`src/rtl/dice_pkg.sv`:
```
// -----------------------------------------------------------------------------
// dice_pkg
// Shared definitions for the dice roller. This package holds the die codes, the
// per-die face count N and rejection mask M, the roller state enum, and the
// data widths.
// -----------------------------------------------------------------------------
package dice_pkg;

  localparam int RESULT_W = 7;  // 4 x d20 = 80 fits in 7 bits
  localparam int FACE_W   = 5;  // faces 1..20
  localparam int RAND_W   = 5;  // LFSR word width
  localparam int TRY_W    = 5;  // retry counter; MAX_TRIES-1 <= 30

  localparam logic [2:0] DIE_D4      = 3'd0;
  localparam logic [2:0] DIE_D6      = 3'd1;
  localparam logic [2:0] DIE_D8      = 3'd2;
  localparam logic [2:0] DIE_D10     = 3'd3;
  localparam logic [2:0] DIE_D12     = 3'd4;
  localparam logic [2:0] DIE_D20     = 3'd5;
  localparam logic [2:0] DIE_D2      = 3'd6;
  localparam logic [2:0] DIE_D20_ALT = 3'd7;

  typedef enum logic {
    ST_IDLE = 1'b0,
    ST_DRAW = 1'b1
  } state_t;

  // Number of faces N on the die selected by code.
  function automatic logic [FACE_W-1:0] face_count(input logic [2:0] code);
    case (code)
      DIE_D4:  return 5'd4;
      DIE_D6:  return 5'd6;
      DIE_D8:  return 5'd8;
      DIE_D10: return 5'd10;
      DIE_D12: return 5'd12;
      DIE_D2:  return 5'd2;
      default: return 5'd20;  // DIE_D20 and DIE_D20_ALT
    endcase
  endfunction

  // Smallest all-ones mask M covering 0..N-1. Because M < 2N, a rejected
  // sample minus N always lands back inside 0..N-1.
  function automatic logic [RAND_W-1:0] face_mask(input logic [2:0] code);
    case (code)
      DIE_D4:  return 5'd3;
      DIE_D6:  return 5'd7;
      DIE_D8:  return 5'd7;
      DIE_D10: return 5'd15;
      DIE_D12: return 5'd15;
      DIE_D2:  return 5'd1;
      default: return 5'd31;
    endcase
  endfunction

endpackage

```
`src/rtl/dice_roller_if.sv`:
```
// -----------------------------------------------------------------------------
// dice_roller_if
// This interface groups the request and result signals of the dice roller.
//   roll_req     : start request, level-sampled while the roller is idle
//   die_sel      : die code (see dice_pkg)
//   n_dice       : number of dice minus one
//   busy         : roll in progress
//   result_valid : one-cycle pulse when result updates
//   result       : sum of faces, held until the next completed roll
//   last_face    : face of the most recently accepted die
// The master modport is the requester. The slave modport is the roller.
// -----------------------------------------------------------------------------
interface dice_roller_if;

  logic                          roll_req;
  logic [2:0]                    die_sel;
  logic [1:0]                    n_dice;
  logic                          busy;
  logic                          result_valid;
  logic [dice_pkg::RESULT_W-1:0] result;
  logic [dice_pkg::FACE_W-1:0]   last_face;

  modport master (
    output roll_req, die_sel, n_dice,
    input  busy, result_valid, result, last_face
  );

  modport slave (
    input  roll_req, die_sel, n_dice,
    output busy, result_valid, result, last_face
  );

endinterface

```
`src/rtl/dice_face_map.sv`:
```
// -----------------------------------------------------------------------------
// dice_face_map
// This block is a purely combinational rejection-sampling step for one LFSR
// sample.
//   die_code     in  3  latched die code
//   rand_in      in  5  current LFSR word
//   force_accept in  1  retry budget exhausted; fold an out-of-range sample
//   accept       out 1  sample produces a face this cycle
//   face         out 5  accepted face, 1..N (0 when not accepted)
// -----------------------------------------------------------------------------
module dice_face_map
  import dice_pkg::*;
(
  input  logic [2:0]        die_code,
  input  logic [RAND_W-1:0] rand_in,
  input  logic              force_accept,
  output logic              accept,
  output logic [FACE_W-1:0] face
);

  logic [RAND_W-1:0] r;
  logic [FACE_W-1:0] n;

  always_comb begin
    // NOTE: every output gets a default first, so no path can leave one
    // unassigned and infer a latch.
    r      = rand_in & face_mask(die_code);
    n      = face_count(die_code);
    accept = 1'b0;
    face   = '0;
    if (r < n) begin
      accept = 1'b1;
      face   = r + 5'd1;
    end else if (force_accept) begin
      // M < 2N guarantees r - N lies in 0..N-1.
      accept = 1'b1;
      face   = r - n + 5'd1;
    end
  end

endmodule

```
`src/rtl/dice_roller.sv`:
```
// -----------------------------------------------------------------------------
// dice_roller
// This block turns the free-running LFSR stream into fair die rolls and sums
// 1 to 4 dice. It takes one sample per DRAW cycle. A bounded retry count gives
// a fixed worst-case latency of dice*MAX_TRIES+1 cycles.
//   clk      in  1  sole clock, rising edge
//   rst      in  1  synchronous active-high reset
//   rand_in  in  5  LFSR word, new value every cycle
//   bus      slave modport of dice_roller_if (request / result signals)
// Parameter MAX_TRIES (2..31) sets the number of samples per die before
// forced acceptance.
// -----------------------------------------------------------------------------
module dice_roller
  import dice_pkg::*;
#(
  parameter int MAX_TRIES = 16
) (
  input  logic              clk,
  input  logic              rst,
  input  logic [RAND_W-1:0] rand_in,
  dice_roller_if.slave      bus
);

  state_t              state;
  logic [2:0]          die_q;
  logic [1:0]          dice_left;
  logic [TRY_W-1:0]    tries;
  logic [RESULT_W-1:0] acc;

  logic                force_accept;
  logic                accept;
  logic [FACE_W-1:0]   face;
  logic [RESULT_W-1:0] sum;

  assign force_accept = (tries == TRY_W'(MAX_TRIES - 1));
  assign sum          = acc + RESULT_W'(face);

  dice_face_map u_face_map (
    .die_code     (die_q),
    .rand_in      (rand_in),
    .force_accept (force_accept),
    .accept       (accept),
    .face         (face)
  );

  // NOTE: this block holds state only, so it uses non-blocking assignments.
  // Every register then updates from the values of the previous cycle.
  always_ff @(posedge clk) begin
    if (rst) begin
      state            <= ST_IDLE;
      die_q            <= '0;
      dice_left        <= '0;
      tries            <= '0;
      acc              <= '0;
      bus.busy         <= 1'b0;
      bus.result_valid <= 1'b0;
      bus.result       <= '0;
      bus.last_face    <= '0;
    end else begin
      bus.result_valid <= 1'b0;
      case (state)
        ST_IDLE: begin
          if (bus.roll_req) begin
            die_q     <= bus.die_sel;
            dice_left <= bus.n_dice;
            acc       <= '0;
            tries     <= '0;
            bus.busy  <= 1'b1;
            state     <= ST_DRAW;
          end
        end
        ST_DRAW: begin
          if (accept) begin
            bus.last_face <= face;
            tries         <= '0;
            acc           <= sum;
            if (dice_left == 2'd0) begin
              bus.result       <= sum;
              bus.result_valid <= 1'b1;
              bus.busy         <= 1'b0;
              state            <= ST_IDLE;
            end else begin
              dice_left <= dice_left - 2'd1;
            end
          end else begin
            tries <= tries + TRY_W'(1);
          end
        end
        default: state <= ST_IDLE;
      endcase
    end
  end

endmodule

```
`src/flat_wrapper.sv`:
```
// flat-port wrapper written by rule: the top's interface ports become plain ports
module dice_roller_flat import dice_pkg::*;
#(
  parameter int MAX_TRIES = 16
)
  (clk, rst, rand_in, bus_roll_req, bus_die_sel, bus_n_dice, bus_busy, bus_result_valid, bus_result, bus_last_face);
  dice_roller_if bus_i ();
  input  logic clk;
  input  logic rst;
  input  logic [RAND_W-1:0] rand_in;
  input wire logic [$bits(bus_i.roll_req)-1:0] bus_roll_req;
  input wire logic [$bits(bus_i.die_sel)-1:0] bus_die_sel;
  input wire logic [$bits(bus_i.n_dice)-1:0] bus_n_dice;
  output wire logic [$bits(bus_i.busy)-1:0] bus_busy;
  output wire logic [$bits(bus_i.result_valid)-1:0] bus_result_valid;
  output wire logic [$bits(bus_i.result)-1:0] bus_result;
  output wire logic [$bits(bus_i.last_face)-1:0] bus_last_face;
  assign bus_i.roll_req = bus_roll_req;
  assign bus_i.die_sel = bus_die_sel;
  assign bus_i.n_dice = bus_n_dice;
  assign bus_busy = bus_i.busy;
  assign bus_result_valid = bus_i.result_valid;
  assign bus_result = bus_i.result;
  assign bus_last_face = bus_i.last_face;
  dice_roller #(.MAX_TRIES(MAX_TRIES)) u_core (.clk(clk), .rst(rst), .rand_in(rand_in), .bus(bus_i));
endmodule
```
`config.mk`:
```
export PLATFORM = ihp-sg13g2
export DESIGN_NAME = dice_roller_flat
export DESIGN_NICKNAME = d
export VERILOG_FILES = /design/src/rtl/dice_pkg.sv /design/src/rtl/dice_roller_if.sv /design/src/rtl/dice_face_map.sv /design/src/rtl/dice_roller.sv /design/src/flat_wrapper.sv
export SDC_FILE = /design/constraint.sdc
export NUM_CORES = 1
export LEC_CHECK = 0
export BUFFER_PORTS_ARGS = -buffer_cell sg13g2_buf_2
export CORE_MARGIN = 20
export CORE_UTILIZATION = 57
export CTS_BUF_LIST = sg13g2_buf_4
export DETAILED_ROUTE_END_ITERATION = 8
export GPL_ROUTABILITY_DRIVEN = 0
export PLACE_DENSITY = 0.79
export SYNTH_ARGS = -nofsm -noshare
export SYNTH_HDL_FRONTEND = slang
export SYNTH_HIERARCHICAL = 1
export SYNTH_SLANG_ARGS = --single-unit
```
`constraint.sdc`:
```
create_clock -name clk -period 3.87 [get_ports clk]
set_clock_uncertainty 0.15 [all_clocks]
set_input_delay 0.387 -clock clk [delete_from_list [all_inputs] [get_ports clk]]
set_output_delay 0.387 -clock clk [all_outputs]
set_load 0.03 [all_outputs]
```
==> flow_summary.yaml <==
outcome:
  status: "finished clean"
yosys:
  yosysTopAreaCell: "dfrbpq_1"
  synth.most_common_cell: "nand2_1"
  ys.flop_type: "dfrbpq_1"
  synth_area_um2: 3920
  ys_types: 35
  synth.top_cells.by_count: "nand2_1 (37), o21ai_1 (33), dfrbpq_1 (32)"
  synth.area.top_cells: "dfrbpq_1 (40%), o21ai_1 (7.6%), nand2_1 (6.8%)"
  ys_seq_area_share_pct: 40.0
  synth_top_area_share_pct: 40.0
  ys_seq_elements: 32
  syn_area_per_cell_um2: 14.3
  syn_inst: 275
  yosysWarnings: 5
power_and_ir_drop:
  p_leak_uw: 0.148
  power.switching_uw: 160
  power_frac_seq_pct: 63.0
  comb_power_share_pct: 15.8
  ir_worst_vdd_mv: 2.33
  p_int_uw: 597
  switching_share_pct: 21.1
  powerDensity_nw_per_um2: 171
  power.share.clock_pct: 21.1
sta:
  finalHoldViolations: 0
  relSlewSlack_pct: 83.4
  fmax_ghz: 0.360
  setup_viol: 0
  setup_ws_ns: 1.09
  drv_fanout: 0
  period_minus_slack_ns: 2.78
  timing.setup.tns_ns: 0
  whs_ns: 0.134
  drv_slew: 0
  rsz0062_at_grt: "no"
  post-route-period-util_pct: 71.8
  worst_pin_slew_ns: 0.417
clock_tree:
  clk_path_buf_depth: 2
  postCtsSetupRepairBufs: 0
  path_clk_slew_ns: 0.04
  htreeDepth: 3
  clk_latency_ns: 0.22
  cts_resized: 0
  numCtsBuffers: 9
  cts.sink_count: 32
  cts_hold_buf: 0
  cts_root_buf: "buf_4"
  cts_tree: "done"
worst_setup_path:
  cp-end-kind: "register"
  path_cells: "buf_1 > buf_1 > and2_1 > a22oi_1 > a221oi_1 > and2_1 > a221oi_1 > a21oi_1 > a22oi_1 > o21ai_1 > nor2b_1 > xnor2_1 > a21o_1 > a21o_1"
  crit_fanout: 8
  reg2reg_from: "u_core/die_q[0]$_SDFFE_PP0P_"
  crit_type: "register to register"
  r2r_end: "u_core/acc[3]$_SDFFE_PP0P_"
  arrival_ns: 2.74
  cp-start-kind: "register"
  cp.required_ns: 3.83
  cp_slowest_cell: "a221oi_1"
  startpoint: "u_core/die_q[0]$_SDFFE_PP0P_"
  worst-r2r-setup-slack_ns: 1.09
  crit_end: "u_core/acc[3]$_SDFFE_PP0P_"
  reg2reg_depth: 14
  max_stage_delay_ns: 0.39
die:
  coreArea_um2: 6550
  initial_utilization_pct: 59.9
  core.rowCount: 21
  die_w_um: 123
  io_pins: 27
  dieArea_um2: 15100
  nWellTaps: 0
  die_y_um: 123
worst_hold_path:
  min_path_type: "register to register"
grt:
  track_usage_pct: 6.97
  grt_max_degree: 9
  grt_pass1_vias: 2019
  grt_overflow: 0
  grt_pass1_wl_um: 12100
  antenna_found_initial: 0
route:
  wl_metal3_um: 3060
  remaining_drc_errors: 0
  wl_um: 7190
  vias: 2037
  first_pass_iters: 4
  metal2_length_um: 3890
  ant_nets: 0
  vias_per_cell: 5.96
  initialDrtViolationCount: 119
  wl_per_cell_um: 21.0
  wl_metal4_um: 229
final_layout:
  area_delta_synth_final_pct: 12.9
  final_nets: 357
  utilization_pct: 67.6
  drive_gt1_share_pct: 13.2
  fill_cells: 356
  antenna_cells: 0
  final_cells: 342
placed_design:
  io_buffers: 26
  detailed_place_hpwl_um: 5730
  dp_slack_ns: 1.01
  dpl.cell_count: 333
job:
  cap_violations: 0
-- power by group through the flow --
stage / combinational (µW) / sequential, µW / clock (µW)
floorplan: 86.6 / 486 / 0
global placement: 116 / 481 / 0
detailed placement: 118 / 481 / 0
CTS: 119 / 477 / 161
global route: 134 / 478 / 174
finish: 120 / 477 / 160
-- placed cells by master, fill, tap and decap left out, drive strengths merged --
cell type	instances
a21o	7
a21oi	27
a221oi	5
a22oi	10
and2	8
and4	1
buf	48
dfrbpq	32
inv	11
mux2	1
nand2	39
nand2b	12
nand3	4
nand3b	3
nand4	3
nor2	27
nor2b	8
nor3	8
o21ai	33
or2	4
or3	2
tiehi	32
xnor2	10
xor2	7
-- per-stage QoR --
step | power, µW | area [µm²]
final | 756 | 4430
after detailed placement | 600 | 4300
after floorplan | 573 | 4150
after global placement | 597 | 4300
after global routing | 786 | 4430
after CTS | 756 | 4430
-- sequential cells by signal, summed over array words and instances, names as in the netlist --
register / count
u_core/state: 1
u_core/bus.busy: 1
u_core/dice_left: 2
u_core/acc: 7
u_core/bus.result_valid: 1
u_core/tries: 5
u_core/bus.last_face: 5
u_core/bus.result: 7
u_core/die_q: 3
-- per-layer routing --
layer,up-vias,GRT usage (%),part of all wire [%]
Metal1,1071,-,-
Metal2,909,18.9,54
Metal3,57,10.2,43
Metal4,0,0,3.2
Metal5,-,0,0
-- cells by family (layout without fill, tap and decap cells) --
group | Yosys count | count (layout) | synth area share [%]
AOI/OAI and AO/OA | 82 | 82 | 20.9
xor gates and xnor gates | 17 | 17 | 6.29
buffers and inverters | 23 | 59 | 6.15
DFF | 32 | 32 | 40.0
muxes | 1 | 1 | 0.463
other | 1 | 32 | 0.185
and+or+nand+nor | 119 | 119 | 26.0
-- cell type report --
| class | instances | area, µm² | share of cell area (%) |
|---|---|---|---|
| multi-input combinational | 219 | 2110 | 47.6 |
| inverter | 11 | 61.7 | 1.39 |
| clock buffer | 9 | 131 | 2.95 |
| sequential | 32 | 1570 | 35.4 |
| timing repair buffer | 39 | 330 | 7.46 |
| tie | 32 | 232 | 5.24 |
-- worst max-delay path: cells and delay by family, from the launching register on --
| family | cells | cell delay [ns] |
|---|---|---|
| XOR/XNOR | 1 | 0.14 |
| buffers and inverters | 2 | 0.33 |
| AO/OA/AOI/OAI | 8 | 1.37 |
| flip-flops | 1 | 0.20 |
| AND/OR/NAND/NOR | 3 | 0.48 |
-- worst min path at each step --
| stage | from | endpoint | slack (ns) | cells past startpoint |
|---|---|---|---|---|
| 2_1_floorplan | u_core/die_q[2]$_SDFFE_PP0P_ | u_core/die_q[2]$_SDFFE_PP0P_ | 0.12 | 2 |
| 6_report | u_core/bus.result[4]$_SDFFE_PP0P_ | u_core/bus.result[4]$_SDFFE_PP0P_ | 0.13 | 2 |
| 3_5_place_dp | u_core/bus.result[4]$_SDFFE_PP0P_ | u_core/bus.result[4]$_SDFFE_PP0P_ | 0.13 | 2 |
| 5_1_grt | u_core/bus.result[4]$_SDFFE_PP0P_ | u_core/bus.result[4]$_SDFFE_PP0P_ | 0.15 | 2 |
| 4_1_cts | u_core/bus.result[4]$_SDFFE_PP0P_ | u_core/bus.result[4]$_SDFFE_PP0P_ | 0.14 | 2 |
| 3_3_place_gp | u_core/bus.result[0]$_SDFFE_PP0P_ | u_core/bus.result[0]$_SDFFE_PP0P_ | 0.12 | 2 |
Note: power is estimated with default switching activity, not from simulation.
